### config.mk
export PLATFORM = asap7
export DESIGN_NAME = bit_stream_serializer
export DESIGN_NICKNAME = d
export VERILOG_FILES = /design/src/rtl/bit_serializer_pkg.sv /design/src/rtl/serializer_bit_counter.sv /design/src/rtl/bit_stream_serializer.sv
export SDC_FILE = /design/constraint.sdc
export NUM_CORES = 1
export LEC_CHECK = 0
export ABC_AREA = 1
export ABC_CLOCK_PERIOD_IN_PS = 210
export BUFFER_PORTS_ARGS = -buffer_cell BUFx2_ASAP7_75t_R
export CORE_MARGIN = 1.5
export CORE_UTILIZATION = 49
export CORNER = TC
export DETAILED_ROUTE_END_ITERATION = 8
export HOLD_SLACK_MARGIN = 12.0
export PLACE_DENSITY = 0.75
export RECOVER_POWER = 50
export SYNTH_ARGS = -nofsm -noshare
export SYNTH_HDL_FRONTEND = slang
export SYNTH_SLANG_ARGS = --single-unit
### constraint.sdc
# times in ps, capacitances in fF
create_clock -name CLOCK -period 210 [get_ports CLOCK]
set_input_delay 42 -clock CLOCK [delete_from_list [all_inputs] [get_ports CLOCK]]
set_output_delay 42 -clock CLOCK [all_outputs]
set_load 5 [all_outputs]
### src/rtl/bit_serializer_pkg.sv
// rtl/bit_serializer_pkg.sv - shared types and constants for the bit stream serializer
// Optional parity state is present only when SERIALIZER_PARITY_EN is defined.
package bit_serializer_pkg;

  localparam int WIDTH_DEFAULT = 8;
  // Wide enough for a bit index of the largest legal word (16 bits).
  localparam int CNT_W = $clog2(16);

`ifdef SERIALIZER_PARITY_EN
  typedef enum logic [1:0] {
    ST_IDLE   = 2'd0,
    ST_SHIFT  = 2'd1,
    ST_PARITY = 2'd2
  } state_t;
`else
  typedef enum logic [1:0] {
    ST_IDLE  = 2'd0,
    ST_SHIFT = 2'd1
  } state_t;
`endif

endpackage

### src/rtl/serializer_bit_counter.sv
// rtl/serializer_bit_counter.sv - loadable bit down-counter with terminal-count flag
module serializer_bit_counter
  import bit_serializer_pkg::*;
(
  input  logic             CLOCK,
  input  logic             RESET,
  input  logic             load,
  input  logic [CNT_W-1:0] load_value,
  input  logic             dec_en,
  output logic             zero
);

  logic [CNT_W-1:0] count;

  // Decrement saturates at zero so a held enable at terminal count never wraps.
  always_ff @(posedge CLOCK or posedge RESET) begin
    if (RESET) begin
      count <= '0;
    end else if (load) begin
      count <= load_value;
    end else if (dec_en && (count != '0)) begin
      count <= count - 1'b1;
    end
  end

  assign zero = (count == '0);

endmodule

### src/rtl/bit_stream_serializer.sv
// rtl/bit_stream_serializer.sv - MSB-first parallel-to-serial converter
// Define SERIALIZER_PARITY_EN to append one even-parity bit after each word.
module bit_stream_serializer
  import bit_serializer_pkg::*;
#(
  parameter int WIDTH = WIDTH_DEFAULT
)
(
  input  logic             CLOCK,
  input  logic             RESET,
  input  logic [WIDTH-1:0] DATA_IN,
  input  logic             LOAD,
  input  logic             ENABLE,
  output logic             READY,
  output logic             X,
  output logic             X_VALID,
  output logic             DONE
);

  state_t           state;
  logic [WIDTH-1:0] shreg;
  logic             cnt_load;
  logic             cnt_dec;
  logic             cnt_zero;
`ifdef SERIALIZER_PARITY_EN
  logic             parity_acc;
`endif

  assign cnt_load = (state == ST_IDLE) && LOAD;
  assign cnt_dec  = (state == ST_SHIFT) && ENABLE;

  serializer_bit_counter u_bit_counter (
    .CLOCK      (CLOCK),
    .RESET      (RESET),
    .load       (cnt_load),
    .load_value (CNT_W'(WIDTH - 1)),
    .dec_en     (cnt_dec),
    .zero       (cnt_zero)
  );

  // The shift register MSB is the line itself, so it is cleared whenever the
  // FSM returns to idle and reloaded with the parity bit for the parity cycle.
  always_ff @(posedge CLOCK or posedge RESET) begin
    if (RESET) begin
      state <= ST_IDLE;
      shreg <= '0;
`ifdef SERIALIZER_PARITY_EN
      parity_acc <= 1'b0;
`endif
    end else begin
      case (state)
        ST_IDLE: begin
          if (LOAD) begin
            state <= ST_SHIFT;
            shreg <= DATA_IN;
`ifdef SERIALIZER_PARITY_EN
            parity_acc <= ^DATA_IN;
`endif
          end
        end
        ST_SHIFT: begin
          if (ENABLE) begin
            if (cnt_zero) begin
`ifdef SERIALIZER_PARITY_EN
              state <= ST_PARITY;
              shreg <= {parity_acc, {(WIDTH-1){1'b0}}};
`else
              state <= ST_IDLE;
              shreg <= '0;
`endif
            end else begin
              shreg <= {shreg[WIDTH-2:0], 1'b0};
            end
          end
        end
`ifdef SERIALIZER_PARITY_EN
        ST_PARITY: begin
          if (ENABLE) begin
            state      <= ST_IDLE;
            shreg      <= '0;
            parity_acc <= 1'b0;
          end
        end
`endif
        default: begin
          state <= ST_IDLE;
          shreg <= '0;
        end
      endcase
    end
  end

  assign READY   = (state == ST_IDLE);
  assign X_VALID = (state != ST_IDLE);
  assign X       = shreg[WIDTH-1];
`ifdef SERIALIZER_PARITY_EN
  assign DONE    = (state == ST_PARITY);
`else
  assign DONE    = (state == ST_SHIFT) && cnt_zero;
`endif

endmodule

==> results of run 1 <==
worst max-delay path by stage:
stage | start | end | slack, ps | cells after the start
floorplan | state[0]$_DFFE_PP0P_ | shreg[1]$_DFFE_PP0P_ | -34 | 5
global placement | u_bit_counter.count[2]$_DFFE_PP0P_ | DONE | 5 | 5
detailed placement | u_bit_counter.count[3]$_DFFE_PP0P_ | shreg[6]$_DFFE_PP0P_ | 2 | 5
CTS | u_bit_counter.count[3]$_DFFE_PP0P_ | DONE | -33 | 5
global route | u_bit_counter.count[3]$_DFFE_PP0P_ | DONE | -37 | 5
finish | u_bit_counter.count[2]$_DFFE_PP0P_ | DONE | -30 | 5
cells in the mapped netlist:
cell and number:
AND2x2 1, AND3x1 9, AO21x1 1, AOI211x1 1, AOI21x1 12, BUFx4f 1
BUFx6f 1, DFFASRHQNx1 13, INVx1 15, INVx5 1, NAND2x1 12, NAND2x2 1
NAND3x1 1, NOR2x1 4, OA22x2 1, OAI21x1 9, TIEHIx1 1, XOR2x2 1
cells by family (layout without fill, tap and decap cells):
group                     count (synthesis)  in the layout  share of synthesized area, %
DFF                                      13             13                          42.5
AOI/OAI and AO/OA                        24             24                          24.7
and+or+nand+nor                          28             28                          22.3
buffers and inverters                    18             50                          8.81
other                                     1             13                         0.377
xor gates and xnor gates                  1              1                          1.38
layout make-up:
cell class | instances | area [um^2]
repair buffers | 30 | 2.74
inverters | 16 | 0.802
clock buffers | 4 | 0.423
well taps | 34 | 0.991
flip-flops and latches | 13 | 4.93
tie cells | 13 | 0.569
multi-input cells | 53 | 5.77
fillers | 111 | 5.83
where the power goes:
part | switching (mW) | internal, mW
clock network | 0.0250 | 0.0345
registers | 0.0193 | 0.120
logic | 0.185 | 0.151
worst max-delay path, delay by kind of cell, from the launching register on:
family | cells | cell delay, ps
buffers and inverters | 2 | 38
AND/OR/NAND/NOR | 3 | 49
flip-flops | 1 | 67
layer usage:
metal / vias to the layer above / routed length [um] / GRT usage [%]
M1: 346 / - / -
M2: 457 / 77 / 8.97
M3: 46 / 112 / 9.79
M4: 10 / 23 / 1.93
M5: 0 / 8 / 1.68
M6: 0 / 0 / 0
M7: - / 0 / 0
state kept, by name (all words and copies together), names as in the netlist:
register,flops
shreg,8
u_bit_counter.count,4
state,1
metrics by stage:
step / setup TNS [ps] / power [mW] / cell area (um^2)
after global routing: -68.5 / 0.553 / 16.2
after CTS: -42.2 / 0.500 / 15.7
final: -34.5 / 0.535 / 16.2
after global placement: 0 / 0.419 / 14.8
after floorplan: -350 / 0.364 / 12.2
after detailed placement: 0 / 0.424 / 14.8
what timing repair did:
item                       4_1_cts  5_1_grt
setup endpoints to repair        3        9
resized for setup                7        2
pin swaps                        8        3
setup buffers                    3        5
==> run summary, run 1 <==
Result of the run: finished, violations left
Violations in the final reports: setup timing
Crit share post-route: 114%
Clock buffers created by TritonCTS: 3
Critical path's largest stage delay: 67 ps
Cell accounting for the most synthesized area: DFFASRHQNx1
Filler-free cell count of the finished design: 163
Hold Crit Start: DATA_IN[0]
Total number of vias: 859
Terminating pin of the worst hold path: shreg[0]$_DFFE_PP0P_
Gate count after technology mapping: 85
Crit path capture type: output pin
Growth of design area from synthesis to finish: 40.0%
Worst-path clk slew: 26 ps
Pre-CTS worst setup slack: 2.03 ps
Tightest hold margin: 16.6 ps
Via density: 5.27
Slew of the pin with the lowest slew margin: 111 ps
Total length of routed wires: 221 um
Cell Count Post-Placement: 152
Commonest cells after routing, fill and taps aside: BUFx2 (15), INVx1 (13), BUFx3 (13), DFFASRHQNx1 (13), TIEHIx1 (13)
R2r worst-path depth: 7
Number of I/O pins: 16
Number of setup violations in the final report: 5
Clock net sink count: 13
Via count of the first global-routing pass: 850
Diode insertion count for antenna repair: 0
Height of the die: 7.86 um
Hold/Removal Path Class: in -> reg
Clock root buffer: BUFx2
Leakage component of the power: 11.9 nW
GRT Resource Usage Total: 4.60%
Most common cell after layout, fill and taps aside: BUFx2
Critical path type: reg -> out
DP Wirelength: 169 um
First-pass GRT wire length: 362 um
Start of the worst register-to-register path: u_bit_counter.count[2]$_DFFE_PP0P_
Maximum net fanout on the critical path: 2
Port buffer count: 15
Clock period minus worst slack: 240 ps
Fraction of final layout cells sized beyond drive strength 1: 34.1%
Cell-by-cell listing of the critical path: NAND2x1, INVx2, NAND2x2, NOR2x1, BUFx3
Horizontal die dimension: 7.86 um
Clk Latency, worst-skew pair: 42 ps
Sequential-to-total area share from yosys stat: 42.5%
Starting Density: 52.5%
Smallest setup slack after layout: -30.2 ps
Antenna violation net count after detailed routing: 0
Crit path DAT: 198 ps
Final Wtd Congestion: 0.516
First-pass iteration count of the detailed router: 3
Utilization after layout: 73.6%
Maximum vdd ir drop: 12.4 mV
Power per Cell Area: 33000 mW/mm^2
Die ar.: 61.8 um^2
Core Area: 22.1 um^2
Row count: 17
RSZ-0062 raised after global routing: yes
Max-cap violations: 0
Maximum buffer depth of the clock tree: 2
Final count of pins violating max slew: 0
Clock skew after layout: 3.57 ps
Synthesized cell area: 11.6 um^2
Overflow left after global routing: 0
Routed WL per cell: 1.36 um
Initial detailed-routing violation count: 8
Maximum achievable frequency: 4160 MHz
Pin count of the biggest net entering global routing: 15
Max-slew headroom: 65.2%
Synth top area share: 42.5%
Worst hold stages: 2
Number of buffers added to fix hold violations after cts: 0
Drt drc: 0
Count of synthesis-stage warnings from yosys: 1
Per-instance average area after synthesis: 0.136 um^2
Maximum level of the CTS H-tree: 1
Nets@finish: 142
Post-synthesis sequential element count: 13
Main area contributors after synthesis: DFFASRHQNx1 (43%), AOI21x1 (12%), NAND2x1 (9.1%)
Worst reg2reg setup slack: -3 ps
End of the worst register-to-register path: shreg[1]$_DFFE_PP0P_
Cell with the largest stage delay on the worst path: DFFASRHQNx1
Hold Fails Final Rpt: 0
Startpoint type of the worst setup path: register
Distinct cells, synth: 18
Data required time of the worst path: 168 ps
CTS tree: built
No activity file was read; power rests on OpenSTA's default activity.
==> run 2: changes to the inputs <==
--- a/config.mk
+++ b/config.mk
@@ -5,11 +5,10 @@
 export SDC_FILE = /design/constraint.sdc
 export NUM_CORES = 1
 export LEC_CHECK = 0
-export ABC_AREA = 1
 export ABC_CLOCK_PERIOD_IN_PS = 210
 export BUFFER_PORTS_ARGS = -buffer_cell BUFx2_ASAP7_75t_R
 export CORE_MARGIN = 1.5
-export CORE_UTILIZATION = 49
+export CORE_UTILIZATION = 48
 export CORNER = TC
 export DETAILED_ROUTE_END_ITERATION = 8
 export HOLD_SLACK_MARGIN = 12.0
==> run summary, run 2 <==
Result of the run: finished, violations left (unchanged)
Violations in the final reports: setup timing (unchanged)
Detailed-routed wire length on M3: 112 um (unchanged)
Drt drc: 0 (unchanged)
Die ar.: 59.5 um^2 (was 61.8 um^2)
Commonest cells in the synthesized netlist: DFFASRHQNx1 (13), INVx1 (8), AOI22x1 (7), OAI22x1 (7), OR3x1 (7) (was INVx1 (15), DFFASRHQNx1 (13), AOI21x1 (12), NAND2x1 (12))
Clock root buffer: BUFx2 (unchanged)
Port buffer count: 15 (unchanged)
Cell Count Post-Placement: 130 (was 152)
Overflow left after global routing: 0 (unchanged)
Most frequently used cell type in the post-synthesis netlist: DFFASRHQNx1 (was INVx1)
Row count: 17 (unchanged)
Max-slew headroom: 67.0% (was 65.2%)
Crit path DAT: 188 ps (was 198 ps)
Critical path buffer and inverter count: 1 (was 2)
Gate count after technology mapping: 68 (was 85)
Maximum vdd ir drop: 11.4 mV (was 12.4 mV)
Worst-path clk slew: 24 ps (was 26 ps)
Distinct cells, synth: 25 (was 18)
Smallest setup slack after layout: -19.6 ps (was -30.2 ps)
Cell accounting for the most synthesized area: DFFASRHQNx1 (unchanged)
Maximum achievable frequency: 4350 MHz (was 4160 MHz)
GRT Resource Usage Total: 4.52% (was 4.60%)
Pin count of the biggest net entering global routing: 14 (was 15)
Starting Density: 49.4% (was 52.5%)
Number of I/O pins: 16 (unchanged)
M4 WL post-DR: 22 um (was 23 um)
Total length of routed wires: 233 um (was 221 um)
Clock buffers created by TritonCTS: 3 (unchanged)
Number of setup violations in the final report: 11 (was 5)
Main area contributors after synthesis: DFFASRHQNx1 (46%), AOI22x1 (9.6%), OAI22x1 (9.6%) (was DFFASRHQNx1 (43%), AOI21x1 (12%), NAND2x1 (9.1%))
Maximum level of the CTS H-tree: 1 (unchanged)
Total Power: 0.486 mW (was 0.535 mW)
Sequential-to-total area share from yosys stat: 46.2% (was 42.5%)
Diode insertion count for antenna repair: 0 (unchanged)
Synthesized cell area: 10.7 um^2 (was 11.6 um^2)
Synth top area share: 46.2% (was 42.5%)
Via density: 5.74 (was 5.27)
Clk Latency, worst-skew pair: 42 ps (about the same)
Most common flop cell mapped by yosys: DFFASRHQNx1 (unchanged)
DP Wirelength: 154 um (was 169 um)
Critical path type: reg -> out (unchanged)
Clock net sink count: 13 (unchanged)
Filler-free cell count of the finished design: 147 (was 163)
Utilization after layout: 71.9% (was 73.6%)
Crit share post-route: 109% (was 114%)
Leakage component of the power: 12.6 nW (was 11.9 nW)
Crit path capture type: output pin (unchanged)
CTS tree: built (unchanged)
First-pass iteration count of the detailed router: 3 (unchanged)
First-pass GRT wire length: 331 um (was 362 um)
Startpoint type of the worst setup path: register (unchanged)
Maximum net fanout on the critical path: 2 (unchanged)
RSZ-0062 raised after global routing: yes (unchanged)
Biggest register: shreg (unchanged)
Critical path's largest stage delay: 65 ps (was 67 ps)
Hold Fails Final Rpt: 0 (unchanged)
Biggest registers after layout: shreg: 8 flops, u_bit_counter.count: 4 flops, state: 1 flops (unchanged)
Initial detailed-routing violation count: 18 (was 8)
TNS Setup: -51.1 ps (was -34.5 ps)
Max FFs per register: 8 (unchanged)
Dominant delay contributor by cell family on the critical path: flip-flops (unchanged)
Data required time of the worst path: 168 ps (about the same)
Per-instance average area after synthesis: 0.157 um^2 (was 0.136 um^2)
Clock skew after layout: 2.86 ps (was 3.57 ps)
Height of the die: 7.71 um (was 7.86 um)
Commonest cells after routing, fill and taps aside: BUFx2 (16), DFFASRHQNx1 (13), TIEHIx1 (13) (was BUFx2 (15), INVx1 (13), BUFx3 (13), DFFASRHQNx1 (13), TIEHIx1 (13))
Total number of vias: 844 (was 859)
Horizontal die dimension: 7.71 um (was 7.86 um)
# fillers: 105 (was 111)
Cell with the largest stage delay on the worst path: DFFASRHQNx1 (unchanged)
Power per Cell Area: 31300 mW/mm^2 (was 33000 mW/mm^2)
Core Area: 21.6 um^2 (was 22.1 um^2)
Final count of pins violating max slew: 0 (unchanged)
Tightest hold margin: 19.5 ps (was 16.6 ps)
M2 Routed Length: 85 um (was 77 um)
Max-cap violations: 0 (unchanged)
Growth of design area from synthesis to finish: 45.6% (was 40.0%)
Via count of the first global-routing pass: 762 (was 850)
Post-synthesis sequential element count: 13 (unchanged)
Fraction of final layout cells sized beyond drive strength 1: 42.5% (was 34.1%)
Number of buffers added to fix hold violations after cts: 0 (unchanged)
Antenna violation net count after detailed routing: 0 (unchanged)
Slew of the pin with the lowest slew margin: 106 ps (was 111 ps)
Most common cell after layout, fill and taps aside: BUFx2 (unchanged)
Fraction of registers with async set or reset after synthesis: 100% (unchanged)
Hold/Removal Path Class: in -> async (was in -> reg)
Clock period minus worst slack: 230 ps (was 240 ps)
Routed WL per cell: 1.59 um (was 1.36 um)
Count of synthesis-stage warnings from yosys: 1 (unchanged)
Cell-by-cell listing of the critical path: AND4x2, AND2x4, BUFx6f (was NAND2x1, INVx2, NAND2x2, NOR2x1, BUFx3)
Final Wtd Congestion: 0.493 (was 0.516)
Maximum buffer depth of the clock tree: 2 (unchanged)
Nets@finish: 126 (was 142)
-- run 2: cell types whose count changed in the layout (fill, tap and decap cells not counted), moves of 3 or more --
cell     delta
AND3x1      -8
AOI21x1    -10
AOI22x1     +7
BUFx4f      +3
INVx1       -5
NAND2x1     -8
NAND2x2     -4
NOR2x1      -4
OAI21x1     -9
OAI22x1     +7
OR3x1       +7
-- run 2: cell type report --
cell class | count | area (um^2) | share of cell area [%]
Tap cell | 34 | 0.991 | 6.39
Tie cell | 13 | 0.569 | 3.67
Inverter | 10 | 0.569 | 3.67
Sequential cell | 13 | 4.93 | 31.8
Clock buffer | 4 | 0.292 | 1.88
Timing Repair Buffer | 34 | 3.48 | 22.5
Multi-Input combinational cell | 39 | 4.68 | 30.2
-- run 2: power breakdown --
| group | total, mW | switching (mW) | internal, mW |
|---|---|---|---|
| sequential | 0.143 | 0.0237 | 0.119 |
| combinational | 0.300 | 0.137 | 0.163 |
| clock | 0.0433 | 0.0240 | 0.0193 |
-- run 2: routing by layer --
| layer | vias up | part of all wire, % | track usage, % |
|---|---|---|---|
| M7 | - | 0 | 0 |
| M6 | 0 | 0 | 0 |
| M5 | 0 | 5.6 | 2.35 |
| M4 | 14 | 9.4 | 2.03 |
| M3 | 48 | 48 | 8.38 |
| M2 | 458 | 36 | 9.51 |
| M1 | 324 | - | - |
-- run 2: final timing paths --
| kind | startpoint | endpoint | slack [ps] | cells after the start |
|---|---|---|---|---|
| worst min register to register | shreg[3]$_DFFE_PP0P_ | shreg[3]$_DFFE_PP0P_ | 57 | 1 |
| worst min-delay path | RESET | u_bit_counter.count[1]$_DFFE_PP0P_ | 20 | 2 |
| min in group CLOCK | DATA_IN[0] | shreg[0]$_DFFE_PP0P_ | 20 | 2 |
| worst max-delay path | u_bit_counter.count[3]$_DFFE_PP0P_ | DONE | -20 | 3 |
| worst max register to register | state[0]$_DFFE_PP0P_ | shreg[7]$_DFFE_PP0P_ | -5 | 6 |
| max in group asynchronous | RESET | shreg[4]$_DFFE_PP0P_ | 167 | 2 |
-- run 2: per-stage QoR --
stage               setup slack, ps  cell area, um^2
CTS                           -17.9             14.3
floorplan                     -10.9             11.2
global placement               4.99             13.4
global route                  -25.3             15.5
finish                        -19.6             15.5
detailed placement             1.91             13.4
-- run 2: cell families (layout without fill, tap and decap cells) --
kind of cell / Yosys count / in the layout / synth area share [%]
AO/OA/AOI/OAI: 21 / 21 / 26.7
buffers and inverters: 15 / 48 / 9.99
flip-flops: 13 / 13 / 46.2
other: 1 / 13 / 0.410
AND/OR/NAND/NOR: 18 / 18 / 16.7
-- run 2: what timing repair did --
action | 4_1_cts | 5_1_grt
gates resized for setup | 8 | 12
gates cloned | 0 | 2
pin swaps | 2 | 7
setup buffers | 5 | 6
setup endpoints to repair | 2 | 9
==> run 3: changes to the inputs <==
--- a/config.mk
+++ b/config.mk
@@ -7,12 +7,14 @@
 export LEC_CHECK = 0
 export ABC_CLOCK_PERIOD_IN_PS = 210
 export BUFFER_PORTS_ARGS = -buffer_cell BUFx2_ASAP7_75t_R
+export CELL_PAD_IN_SITES_DETAIL_PLACEMENT = 0
+export CELL_PAD_IN_SITES_GLOBAL_PLACEMENT = 1
 export CORE_MARGIN = 1.5
-export CORE_UTILIZATION = 48
+export CORE_UTILIZATION = 39
 export CORNER = TC
 export DETAILED_ROUTE_END_ITERATION = 8
 export HOLD_SLACK_MARGIN = 12.0
-export PLACE_DENSITY = 0.75
+export PLACE_DENSITY_LB_ADDON = 0.1
 export RECOVER_POWER = 50
 export SYNTH_ARGS = -nofsm -noshare
 export SYNTH_HDL_FRONTEND = slang
==> run summary, run 3 (synthesized netlist as in run 2, its figures left out) <==
Result of the run: finished, violations left (unchanged)
Violations in the final reports: setup timing (unchanged)
Filler-free cell count of the finished design: 145 (was 147)
Hold/Removal Path Class: in -> async (unchanged)
Number of buffers added to fix hold violations after cts: 0 (unchanged)
Starting Density: 42.3% (was 49.4%)
Final Wtd Congestion: 0.487 (was 0.493)
Maximum vdd ir drop: 10.3 mV (was 11.4 mV)
Maximum achievable frequency: 4330 MHz (was 4350 MHz)
M4 WL post-DR: 20 um (was 22 um)
Port buffer count: 15 (unchanged)
Row count: 18 (was 17)
Horizontal die dimension: 8.23 um (was 7.71 um)
Final count of pins violating max slew: 0 (unchanged)
Biggest register: shreg (unchanged)
Via density: 5.69 (was 5.74)
Diode insertion count for antenna repair: 0 (unchanged)
Total number of vias: 825 (was 844)
Crit path capture type: output pin (unchanged)
Clock net sink count: 13 (unchanged)
Startpoint type of the worst setup path: register (unchanged)
Core Area: 25.2 um^2 (was 21.6 um^2)
Dpl cell area: 13.5 um^2 (was 13.4 um^2)
Smallest setup slack after layout: -21.2 ps (was -19.6 ps)
Antenna violation net count after detailed routing: 0 (unchanged)
Launch point of the worst path: u_bit_counter.count[1]$_DFFE_PP0P_ (was u_bit_counter.count[3]$_DFFE_PP0P_)
Initial detailed-routing violation count: 20 (was 18)
GRT Resource Usage Total: 3.86% (was 4.52%)
Die ar.: 67.7 um^2 (was 59.5 um^2)
Utilization after layout: 59.8% (was 71.9%)
Clock skew after layout: 3.74 ps (was 2.86 ps)
Worst-path clk slew: 26 ps (was 24 ps)
Data required time of the worst path: 168 ps (about the same)
RSZ-0062 raised after global routing: yes (unchanged)
Total Power: 0.461 mW (was 0.486 mW)
Commonest cells after routing, fill and taps aside: BUFx2 (16), DFFASRHQNx1 (13), TIEHIx1 (13) (unchanged)
GR Util M4: 2.00% (was 2.03%)
Number of I/O pins: 16 (unchanged)
Maximum net fanout on the critical path: 2 (unchanged)
Clock buffers created by TritonCTS: 3 (unchanged)
Nets@finish: 122 (was 126)
Final cell area excluding filler cells: 15.1 um^2 (was 15.5 um^2)
Overflow left after global routing: 0 (unchanged)
Power per Cell Area: 30600 mW/mm^2 (was 31300 mW/mm^2)
Cell Count Post-Placement: 133 (was 130)
Most common cell after layout, fill and taps aside: BUFx2 (unchanged)
M3 track demand over resource: 6.54% (was 8.38%)
Growth of design area from synthesis to finish: 41.3% (was 45.6%)
Clk Latency, worst-skew pair: 42 ps (about the same)
Start of the worst register-to-register path: state[0]$_DFFE_PP0P_ (unchanged)
Routing usage on M2: 8.75% (was 9.51%)
First-pass iteration count of the detailed router: 2 (was 3)
Crit share post-route: 110% (was 109%)
Height of the die: 8.23 um (was 7.71 um)
Total length of routed wires: 215 um (was 233 um)
Clock root buffer: BUFx2 (unchanged)
Slew of the pin with the lowest slew margin: 108 ps (was 106 ps)
Max-cap violations: 0 (unchanged)
Crit path DAT: 189 ps (was 188 ps)
Via count of the first global-routing pass: 751 (was 762)
M2 Routed Length: 83 um (was 85 um)
Pin count of the biggest net entering global routing: 14 (unchanged)
Max-slew headroom: 66.2% (was 67.0%)
CTS tree: built (unchanged)
Fraction of final layout cells sized beyond drive strength 1: 40.4% (was 42.5%)
Layer with the highest usage after global routing: M2 (unchanged)
First-pass GRT wire length: 335 um (was 331 um)
Detailed-routed wire length on M3: 100 um (was 112 um)
Tightest hold margin: 19.4 ps (was 19.5 ps)
Biggest registers after layout: shreg: 8 flops, u_bit_counter.count: 4 flops, state: 1 flops (unchanged)
Clock period minus worst slack: 231 ps (was 230 ps)
Number of setup violations in the final report: 2 (was 11)
Maximum buffer depth of the clock tree: 2 (unchanged)
Routed WL per cell: 1.48 um (was 1.59 um)
Critical path type: reg -> out (unchanged)
Max FFs per register: 8 (unchanged)
Leakage component of the power: 11.6 nW (was 12.6 nW)
Hold Fails Final Rpt: 0 (unchanged)
Drt drc: 0 (unchanged)
DP Wirelength: 153 um (was 154 um)
Maximum level of the CTS H-tree: 1 (unchanged)
[run 3: cell count changes in the layout (fill, tap and decap cells not counted)]
cell / previous run / this run
BUFx4: 1 / 0
BUFx12f: 2 / 0
BUFx4f: 3 / 0
BUFx6f: 4 / 9
BUFx3: 12 / 9
[run 3: power by group]
group / leakage (nW) / switching [mW] / total (mW) / internal (mW)
clock: 0.273 / 0.0250 / 0.0444 / 0.0194
sequential: 2.30 / 0.0229 / 0.142 / 0.119
combinational: 9.06 / 0.130 / 0.274 / 0.145
total: 11.6 / 0.177 / 0.461 / 0.283
[run 3: final timing paths]
check | endpoint | slack, ps | depth (start not counted)
min in group CLOCK | shreg[0]$_DFFE_PP0P_ | 21 | 2
max reg2reg | shreg[7]$_DFFE_PP0P_ | 5 | 5
min reg2reg | shreg[1]$_DFFE_PP0P_ | 55 | 1
max in group asynchronous | shreg[2]$_DFFE_PP0P_ | 165 | 2
min | u_bit_counter.count[1]$_DFFE_PP0P_ | 19 | 2
max | DONE | -21 | 3
[run 3: area by class of cell]
cell class                 instances  area [um^2]
clock buffer                       4        0.292
fill                             140         10.1
inverter                          10        0.569
multi-input combinational         39         4.68
sequential                        13         4.93
tap                               36         1.05
tie                               13        0.569
timing repair buffer              30         2.97
[run 3: what timing repair did]
item,in CTS,in global routing
gates resized for setup,13,8
setup buffers,6,3
endpoints found under the setup margin,3,12
pin swaps,2,4
[run 3: worst max-delay path, stage by stage (launching register included)]
cell and delay, ps:
DFFASRHQNx1 65, AND4x2 42, AND2x4 22, BUFx6f 18
[run 3: routing by layer]
layer  share of wire [%]  vias to the layer above
M1                     -                      316
M2                    39                      456
M3                    47                       44
M4                   9.3                        9
M5                   5.1                        0
M6                     0                        0
M7                     0                        -
[run 3: through the flow]
stage	worst slack (ps)	TNS, ps
final	-21.2	-26.4
after global routing	-27.7	-40.7
after CTS	-18.1	-30.9
after detailed placement	9.77	0
after global placement	11.9	0
after floorplan	-10.9	-85.6
